**config.mk**
```make
export PLATFORM = asap7
export DESIGN_NAME = pipe_stage_reg
export DESIGN_NICKNAME = d
export VERILOG_FILES = /design/src/rtl/pipe_stage_reg.sv
export SDC_FILE = /design/constraint.sdc
export NUM_CORES = 1
export LEC_CHECK = 0
export BUFFER_PORTS_ARGS = -buffer_cell BUFx2_ASAP7_75t_R
export CAP_MARGIN = 10
export CORE_UTILIZATION = 47
export CORNER = WC
export CTS_CLUSTER_DIAMETER = 15
export DETAILED_ROUTE_END_ITERATION = 10
export GPL_TIMING_DRIVEN = 0
export HOLD_SLACK_MARGIN = 2.0
export PLACE_DENSITY = 0.74
export SLEW_MARGIN = 20
export SYNTH_ARGS = -nofsm -noshare
export SYNTH_HDL_FRONTEND = slang
export SYNTH_SLANG_ARGS = --single-unit
```
**constraint.sdc**
```tcl
# times in ps, capacitances in fF
create_clock -name Clk -period 360 [get_ports Clk]
set_input_delay 36 -clock Clk [delete_from_list [all_inputs] [get_ports Clk]]
set_output_delay 36 -clock Clk [all_outputs]
set_load 1 [all_outputs]
```
**src/rtl/pipe_stage_reg.sv**
```systemverilog
`default_nettype none
// ============================================================================
// Module   : pipe_stage_reg
// Brief    : Inter-stage pipeline register carrying IR, PC+4 and a payload
//            bus with a valid/ready handshake, flush and a 2-entry skid
//            buffer. In_Ready is registered, so there is no combinational
//            path from Out_Ready back to the upstream stage.
//            Optional statistics counters are enabled by defining the
//            macro PIPE_STAGE_STATS_EN.
// Revision : 1.0 - initial release
// ============================================================================
module pipe_stage_reg #(
    parameter int          IR_W     = 32,
    parameter int          PC_W     = 32,
    parameter int          DATA_W   = 64,
    parameter logic [31:0] PC_RESET = 32'h0000_3000
) (
    input  logic              Clk,
    input  logic              Reset,
    input  logic              Flush,
    input  logic              In_Valid,
    output logic              In_Ready,
    input  logic [IR_W-1:0]   IR_I,
    input  logic [PC_W-1:0]   PC4_I,
    input  logic [DATA_W-1:0] DATA_I,
    output logic              Out_Valid,
    input  logic              Out_Ready,
    output logic [IR_W-1:0]   IR_O,
    output logic [PC_W-1:0]   PC4_O,
    output logic [DATA_W-1:0] DATA_O
`ifdef PIPE_STAGE_STATS_EN
    ,
    output logic [31:0]       Stall_Cnt,
    output logic [31:0]       Bubble_Cnt,
    output logic [31:0]       Flush_Cnt
`endif
);

    localparam logic [PC_W-1:0] c_pc_reset = PC_W'(PC_RESET);

    logic              main_valid_q, main_valid_d;
    logic              skid_valid_q, skid_valid_d;
    logic              in_ready_q,   in_ready_d;
    logic [IR_W-1:0]   main_ir_q,    main_ir_d;
    logic [PC_W-1:0]   main_pc4_q,   main_pc4_d;
    logic [DATA_W-1:0] main_data_q,  main_data_d;
    logic [IR_W-1:0]   skid_ir_q,    skid_ir_d;
    logic [PC_W-1:0]   skid_pc4_q,   skid_pc4_d;
    logic [DATA_W-1:0] skid_data_q,  skid_data_d;

    logic accept;
    logic emit;

    assign accept = In_Valid & in_ready_q;
    assign emit   = main_valid_q & Out_Ready;

    // Next-state of the two entries: main/skid occupancy drives where an
    // accepted entry lands, and the skid always drains into main first.
    always_comb begin
        main_valid_d = main_valid_q;
        skid_valid_d = skid_valid_q;
        main_ir_d    = main_ir_q;
        main_pc4_d   = main_pc4_q;
        main_data_d  = main_data_q;
        skid_ir_d    = skid_ir_q;
        skid_pc4_d   = skid_pc4_q;
        skid_data_d  = skid_data_q;

        case ({main_valid_q, skid_valid_q})
            2'b00: begin
                if (accept) begin
                    main_valid_d = 1'b1;
                    main_ir_d    = IR_I;
                    main_pc4_d   = PC4_I;
                    main_data_d  = DATA_I;
                end
            end
            2'b10: begin
                if (accept && emit) begin
                    main_ir_d   = IR_I;
                    main_pc4_d  = PC4_I;
                    main_data_d = DATA_I;
                end else if (accept) begin
                    skid_valid_d = 1'b1;
                    skid_ir_d    = IR_I;
                    skid_pc4_d   = PC4_I;
                    skid_data_d  = DATA_I;
                end else if (emit) begin
                    main_valid_d = 1'b0;
                end
            end
            2'b11: begin
                if (emit) begin
                    skid_valid_d = 1'b0;
                    main_ir_d    = skid_ir_q;
                    main_pc4_d   = skid_pc4_q;
                    main_data_d  = skid_data_q;
                end
            end
            default: begin
                // Skid valid without main valid cannot be reached; drop it.
                main_valid_d = 1'b0;
                skid_valid_d = 1'b0;
            end
        endcase

        // Squash discards both entries and any same-cycle accept.
        if (Flush) begin
            main_valid_d = 1'b0;
            skid_valid_d = 1'b0;
            main_ir_d    = '0;
            main_pc4_d   = c_pc_reset;
            main_data_d  = '0;
            skid_ir_d    = '0;
            skid_pc4_d   = '0;
            skid_data_d  = '0;
        end

        in_ready_d = ~skid_valid_d;
    end

    // Entry storage and registered ready; reset overrides everything.
    always_ff @(posedge Clk) begin
        if (Reset) begin
            main_valid_q <= 1'b0;
            skid_valid_q <= 1'b0;
            in_ready_q   <= 1'b1;
            main_ir_q    <= '0;
            main_pc4_q   <= c_pc_reset;
            main_data_q  <= '0;
            skid_ir_q    <= '0;
            skid_pc4_q   <= '0;
            skid_data_q  <= '0;
        end else begin
            main_valid_q <= main_valid_d;
            skid_valid_q <= skid_valid_d;
            in_ready_q   <= in_ready_d;
            main_ir_q    <= main_ir_d;
            main_pc4_q   <= main_pc4_d;
            main_data_q  <= main_data_d;
            skid_ir_q    <= skid_ir_d;
            skid_pc4_q   <= skid_pc4_d;
            skid_data_q  <= skid_data_d;
        end
    end

    assign In_Ready  = in_ready_q;
    assign Out_Valid = main_valid_q;
    // An empty stage presents a nop; PC4/DATA keep the last main value.
    assign IR_O      = main_valid_q ? main_ir_q : '0;
    assign PC4_O     = main_pc4_q;
    assign DATA_O    = main_data_q;

`ifdef PIPE_STAGE_STATS_EN
    logic [31:0] stall_cnt_q,  stall_cnt_d;
    logic [31:0] bubble_cnt_q, bubble_cnt_d;
    logic [31:0] flush_cnt_q,  flush_cnt_d;

    // Event counters; they wrap naturally and survive Flush.
    always_comb begin
        stall_cnt_d  = stall_cnt_q;
        bubble_cnt_d = bubble_cnt_q;
        flush_cnt_d  = flush_cnt_q;
        if (main_valid_q && !Out_Ready) begin
            stall_cnt_d = stall_cnt_q + 32'd1;
        end
        if (!main_valid_q) begin
            bubble_cnt_d = bubble_cnt_q + 32'd1;
        end
        if (Flush && (main_valid_q || skid_valid_q)) begin
            flush_cnt_d = flush_cnt_q + 32'd1;
        end
    end

    // Counter registers, cleared only by Reset.
    always_ff @(posedge Clk) begin
        if (Reset) begin
            stall_cnt_q  <= '0;
            bubble_cnt_q <= '0;
            flush_cnt_q  <= '0;
        end else begin
            stall_cnt_q  <= stall_cnt_d;
            bubble_cnt_q <= bubble_cnt_d;
            flush_cnt_q  <= flush_cnt_d;
        end
    end

    assign Stall_Cnt  = stall_cnt_q;
    assign Bubble_Cnt = bubble_cnt_q;
    assign Flush_Cnt  = flush_cnt_q;
`else
    // Statistics disabled: no counter state is built.
`endif

endmodule
`default_nettype wire

```
### After elaboration in Yosys (flattened, before gate mapping)

Cells that the tools add are included.
W data, S select, Z words.

* flip-flop bits (word level): 259
* latch bits: 0
* RAM bits: 0
* bits in read-only memories: 0
* output and inout port bits: 130
* logic and storage cells: 52
* memories kept: 0

* add/sub/neg operators: 0
* multiply operators: 0
* divide/modulo/power cells: 0
* magnitude comparators: 0
* eq/ne operators: 8
* shifts and indexed selects: 0
* mux-type cells: 23
* bitwise gates (word level): 5
* reduce and logical (&&, ||, !) cells: 7

Operators with widths (count)
* $mux W32: 7
* $mux W64: 3
* $pmux W32 S3: 2
* $pmux W64 S3: 1
* $ne A2 B2 Y1 const B: 6
* $mux W1: 8
* $pmux W1 S3: 2
* $reduce_and A5 Y1: 1
* $eq A2 B2 Y1 const B: 2
* $reduce_and A4 Y1: 1
* $not A1 Y1: 3
* $reduce_and A3 Y1: 1
* $reduce_bool A3 Y1: 1
* $and A1 B1 Y1: 2
* $logic_not A2 Y1: 1
* $reduce_or A2 Y1: 1
* $logic_and A1 B1 Y1: 1

### Longest topological paths before layout

Gate-level depths: netlist of the first run.

* depth after elaboration: 6
* mapped depth: 9

### Worst setup path after synthesis of the first run

Ideal clock, no wire load.

* path type: reg2reg
* start point: reg skid_valid_q
* end point: reg skid_data_q[3]
* setup time: 27.6 ps
* data arrival time: 380.2 ps
* data required time: 332.4 ps
* slack: -47.8 ps
* cell stages (with the launch flop): 9
* buffers on the path: 4
* clock period less this slack: 407.8 ps
* path through: DFFHQNx1 -> INVx1 -> OR5x1 -> BUFx3 -> BUFx6f -> BUFx6f -> NAND2x1 -> OA211x2 -> BUFx2

* cells in the longest elaborated chain, start to end: 2

Ends and longest elaborated chain
* from (decl): line 42 `logic skid_valid_q, skid_valid_d;`
* from (signal assigned): line 136 `skid_valid_q <= skid_valid_d;`
* $eq A2 B2 Y1: line 69 `case ({main_valid_q, skid_valid_q})`
* $reduce_and A3 Y1 (no source line)
* to (signal assigned): line 143 `skid_data_q <= skid_data_d;`
* to (decl): line 49 `logic [DATA_W-1:0] skid_data_q, skid_data_d;`

No other way between the ends.
A chain may end at the register's enable or synchronous reset.

### Final worst setup path of the first run

* start point: reg skid_valid_q
* end point: reg skid_data_q[26]

The elaborated chain is that of the path after synthesis.

==> run summary, run 1 <==
Status: finished, violations left
Failing checks: negative setup slack
Fin area: 255.6 µm²
Chip Width: 22.35 µm
Layout overhead on the synthesized area: 31.35%
Warnings, synthesis: 1
Multi-input logic area: 83.76 µm²
Lkg Pwr: 3929 nW
Fillers: 2069
Worst-skew pair later-pin latency: 142 ps
Storage element area: 75.52 µm²
Post-Synthesis Cells: 1561
Yosys reg bits: 259
CTS sink cnt: 259
Psw: 0.3522 mW
Pre-CTS worst setup slack: -96.54 ps
Syn Nets: 1694
MaxCap Viol Count: 0
DP HPWL: 3.300 mm
Vias per cell: 6.713
Routed len/inst: 2.094 µm
Initial Utilization: 0.4734
Die Y: 22.35 µm
TritonCTS clock tree: done
Post-route insts no fill: 2304
Avg Cell Area, Syn: 0.1247 µm²
R2r setup slk: -65 ps
Gpl congestion: 0.5821
Core area: 411.2 µm²
Unrepaired setup endpoints after global routing: true
HP Class: in2reg
# setup viols final: 289
Logic pwr share: 0.162
Util after Layout: 0.6218
VDD IR-drop max: 2.173 mV
Total power: 1.506 mW
Grt ovf: 0
Highest Clock Rate: 2.355 GHz
CP max FO: 10
Vias in the first global route: 14.69k
Fin crit period: 424.6 ps
Pins over their slew limit: 0
Critical Path Max Stage Delay: 93 ps
Initial drt markers: 274
Layout cell share with drive strength beyond 1: 0.5845
Internal power: 1.150 mW
Input/output buffers: 262
Clock power share: 0.365
CP max stage cell: DFFHQNx1
Placed inst area: 220.9 µm²
Crit. End Element: flip-flop
Fin worst setup slack: -64.61 ps
Drt drc: 0
Clock tree buffer depth: 3
Required @ worst endpoint: 478 ps
Post-synth cell types: 20
Total Routing Usage GR: 0.1156
Critical Path Start Type: flip-flop
Top delay family on crit path: buffers and inverters
CP arrival: 543 ps
Die footprint: 499.5 µm²
Worst path bufs/invs: 5
Row cnt: 75
Num CTS Buffers: 34
Most common cell on crit path: BUFx6f
Mapped Area: 194.6 µm²
First-pass GRT wire length: 7.510 mm
Clk_skew: 10.52 ps
Sw Ratio: 0.2339
Post-synthesis sequential area ratio: 0.3880
Routed Antenna Nets: 0
Sequential power share: 0.473
Root Driver: BUFx4
H-Tree Depth: 2
Clock transition at path regs: 24 ps
Routed vias: 15.47k
IO Pins: 263
Pwr/cell area: 5891 nW/µm²
Slew headroom: 0.6869
Final wirelength: 4.824 mm
N_diodes: 0
Period utilization: 1.179
Crit-path cells: INVx1 > OR5x1 > BUFx6f > BUFx12f > BUFx6f > NAND2x1 > OA211x2 > BUFx2
Final Hold Viols: 0
Tightest Pin Transition: 100.2 ps
Inst Count DP: 1973
WS Path Type: reg2reg
Nets: 2267
Pin count of the biggest net entering global routing: 12
Pre-antenna DRT Iters: 4
-- final cells by class --
cell class,instances,area share
Multi-Input combinational cell,814,0.3276
Sequential cell,259,0.2954
Timing Repair Buffer,554,0.1648
Buffer,370,0.1469
Clock buffer,55,0.03063
Inverter,101,0.01728
Tap cell,150,0.01711
Clock inverter,1,0.0002852
-- synthesized netlist by cell type (all sizes together) --
cell / count / area share
NOR2: 160 / 0.072
BUF: 387 / 0.16
AO21: 127 / 0.057
OAI21: 126 / 0.076
DFFHQN: 259 / 0.39
NAND2: 131 / 0.059
INV: 101 / 0.023
OR3: 4 / 0.0018
OA211: 254 / 0.15
AND2: 1 / 0.00045
OR2: 3 / 0.0013
AO32: 1 / 0.00060
AOI211: 2 / 0.0018
OR5: 1 / 0.00060
OA21: 3 / 0.0016
OR4: 1 / 0.00052
-- state kept, by name, summed over array words and instances (netlist names) --
register and cells:
PC4_O 32, main_ir_q 32, skid_valid_q 1, skid_pc4_q 32, DATA_O 64, In_Ready 1
Out_Valid 1, skid_ir_q 32, skid_data_q 64
-- worst min-delay path, cell delays in order --
cell and delay (ps):
BUFx2 23, BUFx2 29, BUFx2 29, AO32x1 36, AND2x2 28
-- kinds of logic (layout without fill, tap and decap cells) --
| family | count (synthesis) | after routing | synth area share |
|---|---|---|---|
| and+or+nand+nor | 301 | 301 | 0.1355 |
| buffers and inverters | 488 | 1081 | 0.1877 |
| AOI/OAI and AO/OA | 513 | 513 | 0.2888 |
| DFF | 259 | 259 | 0.3880 |
-- power by group through the flow --
| stage | logic [mW] | clock network, mW | registers [mW] |
|---|---|---|---|
| after floorplan | 0.137 | 0 | 0.732 |
| after global placement | 0.192 | 0 | 0.734 |
| after detailed placement | 0.193 | 0 | 0.734 |
| after CTS | 0.242 | 0.555 | 0.712 |
| after global routing | 0.256 | 0.581 | 0.713 |
| final | 0.244 | 0.550 | 0.712 |
-- metal layers --
metal / global-route usage / routed length (µm) / vias to the layer above
M3: 0.2308 / 2294 / 870
M5: 0.02960 / 180 / 0
M4: 0.03405 / 477 / 206
M1: - / - / 6139
M7: 0 / 0 / -
M6: 0 / 0 / 0
M2: 0.2694 / 1871 / 8251
-- through the flow --
step | TNS [ps] | hold slack (ps)
after floorplan | -8929 | 52.13
after global placement | -17587 | 88.66
after detailed placement | -18640 | 90.62
after CTS | -13357 | 9.335
after global routing | -17797 | 4.756
final | -14641 | 17.00
-- cell usage in the layout, fill, tap and decap left out --
| cell | n |
|---|---|
| OAI21x1 | 126 |
| NOR2x1 | 151 |
| INVx1 | 101 |
| AO21x1 | 126 |
| AO32x1 | 1 |
| BUFx8 | 30 |
| BUFx12f | 38 |
| OR2x6 | 2 |
| AO21x2 | 1 |
| INVx3 | 1 |
| BUFx10 | 3 |
| OR2x2 | 1 |
| BUFx3 | 122 |
| BUFx4f | 22 |
| OR5x1 | 1 |
| BUFx4 | 6 |
| BUFx6f | 35 |
| OR3x1 | 4 |
| AOI211x1 | 2 |
| OA211x2 | 254 |
| AND2x2 | 1 |
| NOR2x2 | 9 |
| DFFHQNx1 | 259 |
| BUFx2 | 723 |
| OA21x2 | 3 |
| NAND2x1 | 123 |
| OR4x1 | 1 |
| NAND2x2 | 8 |
-- worst paths after layout --
check	endpoint	cells past startpoint	from
setup / recovery	skid_data_q[26]$_SDFFE_PP0P_	8	skid_valid_q$_SDFF_PP0_
hold / removal	Out_Valid$_SDFFE_PP0P_	5	In_Valid
setup reg to reg	skid_data_q[26]$_SDFFE_PP0P_	8	skid_valid_q$_SDFF_PP0_
hold reg to reg	DATA_O[56]$_SDFFE_PP0P_	2	DATA_O[56]$_SDFFE_PP0P_
-- timing repair --
| item | CTS | global route |
|---|---|---|
| setup buffers | 12 | 2 |
| hold buffers | 269 | 0 |
| cloned | 8 | 1 |
| pin swaps | 20 | 2 |
| hold endpoints to repair | 254 | 0 |
| endpoints found under the setup margin | 289 | 290 |
| gates resized for setup | 134 | 31 |
(Power assumes the default switching activity.)
==> inputs of run 2 (changes only) <==
- SKIP_CTS_REPAIR_TIMING: not set -> 1
==> run 2 against run 1 <==
The flow still finishes with violations (negative setup slack). Clock skew is 0.23 ps lower. Cell count is 1.1% lower. Design area is 3.0% higher. First-iteration DRC count is 4.4% lower. Combinational power is 7% higher. Register-to-register slack worse by 8 ps. Power is 1.3% higher. Flip-flop and latch count stayed put. Wire length is 5.9% higher. Utilization is 1.8 points higher. Via count hardly changed.
==> run summary, run 2 (synthesized netlist as in run 1, its figures left out) <==
CP arrival: 565 ps (was 543 ps)
Layout overhead on the synthesized area: 35.25% (was 31.35%)
Root Driver: BUFx4 (unchanged)
Highest Clock Rate: 2.314 GHz (was 2.355 GHz)
Core area: 411.2 µm² (unchanged)
Slew headroom: 0.6724 (was 0.6869)
Vias in the first global route: 13.07k (was 14.69k)
First-pass GRT wire length: 6.841 mm (was 7.510 mm)
WS Path Type: reg2reg (unchanged)
Placed inst area: 220.9 µm² (unchanged)
Tightest Pin Transition: 104.8 ps (was 100.2 ps)
Layout cell share with drive strength beyond 1: 0.6008 (was 0.5845)
Pin count of the biggest net entering global routing: 12 (unchanged)
TritonCTS clock tree: done (unchanged)
Worst hold start: In_Valid (unchanged)
Vias per cell: 6.793 (was 6.713)
Required @ worst endpoint: 493 ps (was 478 ps)
Period utilization: 1.200 (was 1.179)
VDD IR-drop max: 2.405 mV (was 2.173 mV)
Clock transition at path regs: 24 ps (about the same)
CP max FO: 6 (was 10)
Row cnt: 75 (unchanged)
Routed Antenna Nets: 0 (unchanged)
Fin worst setup slack: -72.15 ps (was -64.61 ps)
Drt drc: 0 (unchanged)
R2r setup slk: -72 ps (was -65 ps)
N_diodes: 0 (unchanged)
Fin crit period: 432.2 ps (was 424.6 ps)
Hold Path Sink: Out_Valid$_SDFFE_PP0P_ (unchanged)
# setup viols final: 289 (unchanged)
Pre-antenna DRT Iters: 3 (was 4)
GR Layer Usage M2: 0.2498 (was 0.2694)
M4 GRT Util: 0.03413 (was 0.03405)
Gpl congestion: 0.5821 (unchanged)
H-Tree Depth: 2 (unchanged)
Input/output buffers: 262 (unchanged)
Clk_skew: 10.29 ps (was 10.52 ps)
RR Startpoint: Out_Valid$_SDFFE_PP0P_ (was skid_valid_q$_SDFF_PP0_)
Pre-CTS worst setup slack: -96.54 ps (unchanged)
Status: finished, violations left (unchanged)
Failing checks: negative setup slack (unchanged)
Routed vias: 15.48k (was 15.47k)
Grt peak-use layer: M2 (unchanged)
Initial drt markers: 262 (was 274)
Hold Path Stages: 5 (unchanged)
Post-route insts no fill: 2279 (was 2304)
Pwr/cell area: 5794 nW/µm² (was 5891 nW/µm²)
Chip Width: 22.35 µm (unchanged)
Nets: 2242 (was 2267)
Die footprint: 499.5 µm² (unchanged)
Sw Ratio: 0.2357 (was 0.2339)
Total power: 1.525 mW (was 1.506 mW)
Psw: 0.3595 mW (was 0.3522 mW)
Logic pwr share: 0.171 (was 0.162)
Clock power share: 0.362 (was 0.365)
CTS sink cnt: 259 (unchanged)
Internal power: 1.162 mW (was 1.150 mW)
Die Y: 22.35 µm (unchanged)
Most common cell after layout, fill and taps aside: BUFx2 (unchanged)
MaxCap Viol Count: 0 (unchanged)
Pins over their slew limit: 0 (unchanged)
DP HPWL: 3.300 mm (unchanged)
HP Class: in2reg (unchanged)
Critical Path Start Type: flip-flop (unchanged)
Routed len/inst: 2.242 µm (was 2.094 µm)
Sequential power share: 0.467 (was 0.473)
Grt ovf: 0 (unchanged)
Inst Count DP: 1973 (unchanged)
FF-to-FF path depth: 9 (was 8)
Storage element area: 75.52 µm² (unchanged)
Final wirelength: 5.110 mm (was 4.824 mm)
Fin area: 263.2 µm² (was 255.6 µm²)
Fillers: 1999 (was 2069)
Initial Utilization: 0.4734 (unchanged)
Worst-skew pair later-pin latency: 142 ps (about the same)
Total Routing Usage GR: 0.1062 (was 0.1156)
Final Hold Viols: 0 (unchanged)
Grt M3 use: 0.2072 (was 0.2308)
Multi-input logic area: 86.33 µm² (was 83.76 µm²)
IO Pins: 263 (unchanged)
Lkg Pwr: 4136 nW (was 3929 nW)
Reg2reg end: DATA_O[62]$_SDFFE_PP0P_ (was skid_data_q[26]$_SDFFE_PP0P_)
Clock tree buffer depth: 3 (unchanged)
Crit. End Element: flip-flop (unchanged)
Highest-count cells in the layout ignoring fill and taps: BUFx2 (703), DFFHQNx1 (259), OA211x2 (254) (was BUFx2 (723), DFFHQNx1 (259), OA211x2 (254))
Unrepaired setup endpoints after global routing: true (unchanged)
Num CTS Buffers: 34 (unchanged)
run 2: cell types whose count changed in the layout (fill, tap and decap cells not counted), sizes merged:
| cell | change |
|---|---|
| BUF | -25 |
run 2: power by group through the flow:
stage	clock (mW)	combinational, mW	sequential, mW
after floorplan	0	0.137	0.732
after global placement	0	0.192	0.734
after detailed placement	0	0.193	0.734
after CTS	0.555	0.194	0.712
after global routing	0.581	0.273	0.713
final	0.552	0.261	0.713
run 2: worst max path at each step:
stage | from | to | slack, ps | cells after the start
floorplan | skid_valid_q$_SDFF_PP0_ | skid_data_q[3]$_SDFFE_PP0P_ | -43 | 8
global placement | skid_valid_q$_SDFF_PP0_ | PC4_O[6]$_SDFFE_PP0P_ | -91 | 7
detailed placement | skid_valid_q$_SDFF_PP0_ | PC4_O[0]$_SDFFE_PP0P_ | -97 | 7
CTS | Out_Valid$_SDFFE_PP0P_ | IR_O[21] | -127 | 4
global route | Out_Valid$_SDFFE_PP0P_ | DATA_O[62]$_SDFFE_PP0P_ | -82 | 9
finish | Out_Valid$_SDFFE_PP0P_ | DATA_O[62]$_SDFFE_PP0P_ | -72 | 9
run 2: critical path, cell delays in order (launching register included):
cell and delay, ps:
DFFHQNx1 96, BUFx3 37, NOR2x1 15, AO21x2 48, OR2x6 49, BUFx12f 33
BUFx12f 32, BUFx12f 29, OA211x2 47, BUFx3 29
run 2: layout make-up:
cell class | instances | share of cell area
buffer | 249 | 0.1145
clock buffer | 55 | 0.02974
clock inverter | 1 | 0.0002769
inverter | 101 | 0.01684
multi-input combinational | 814 | 0.3279
sequential | 259 | 0.2869
tap | 150 | 0.01662
timing repair buffer | 650 | 0.2071
run 2: stage by stage:
stage          TNS (ps)  hold slack (ps)  utilization
3_5_place_dp     -18640            90.62       0.5373
2_1_floorplan     -8929            52.13            -
6_report         -15094            17.76       0.6402
5_1_grt          -18077            3.847       0.6402
3_3_place_gp     -17587            88.66       0.5373
4_1_cts          -23455           -64.75       0.5565
run 2: metal layers:
layer  vias to the layer above  routed length (µm)
M2                        8298                1935
M5                           0                 169
M6                           0                   0
M3                         887                2518
M1                        6089                   -
M4                         207                 486
M7                           -                   0
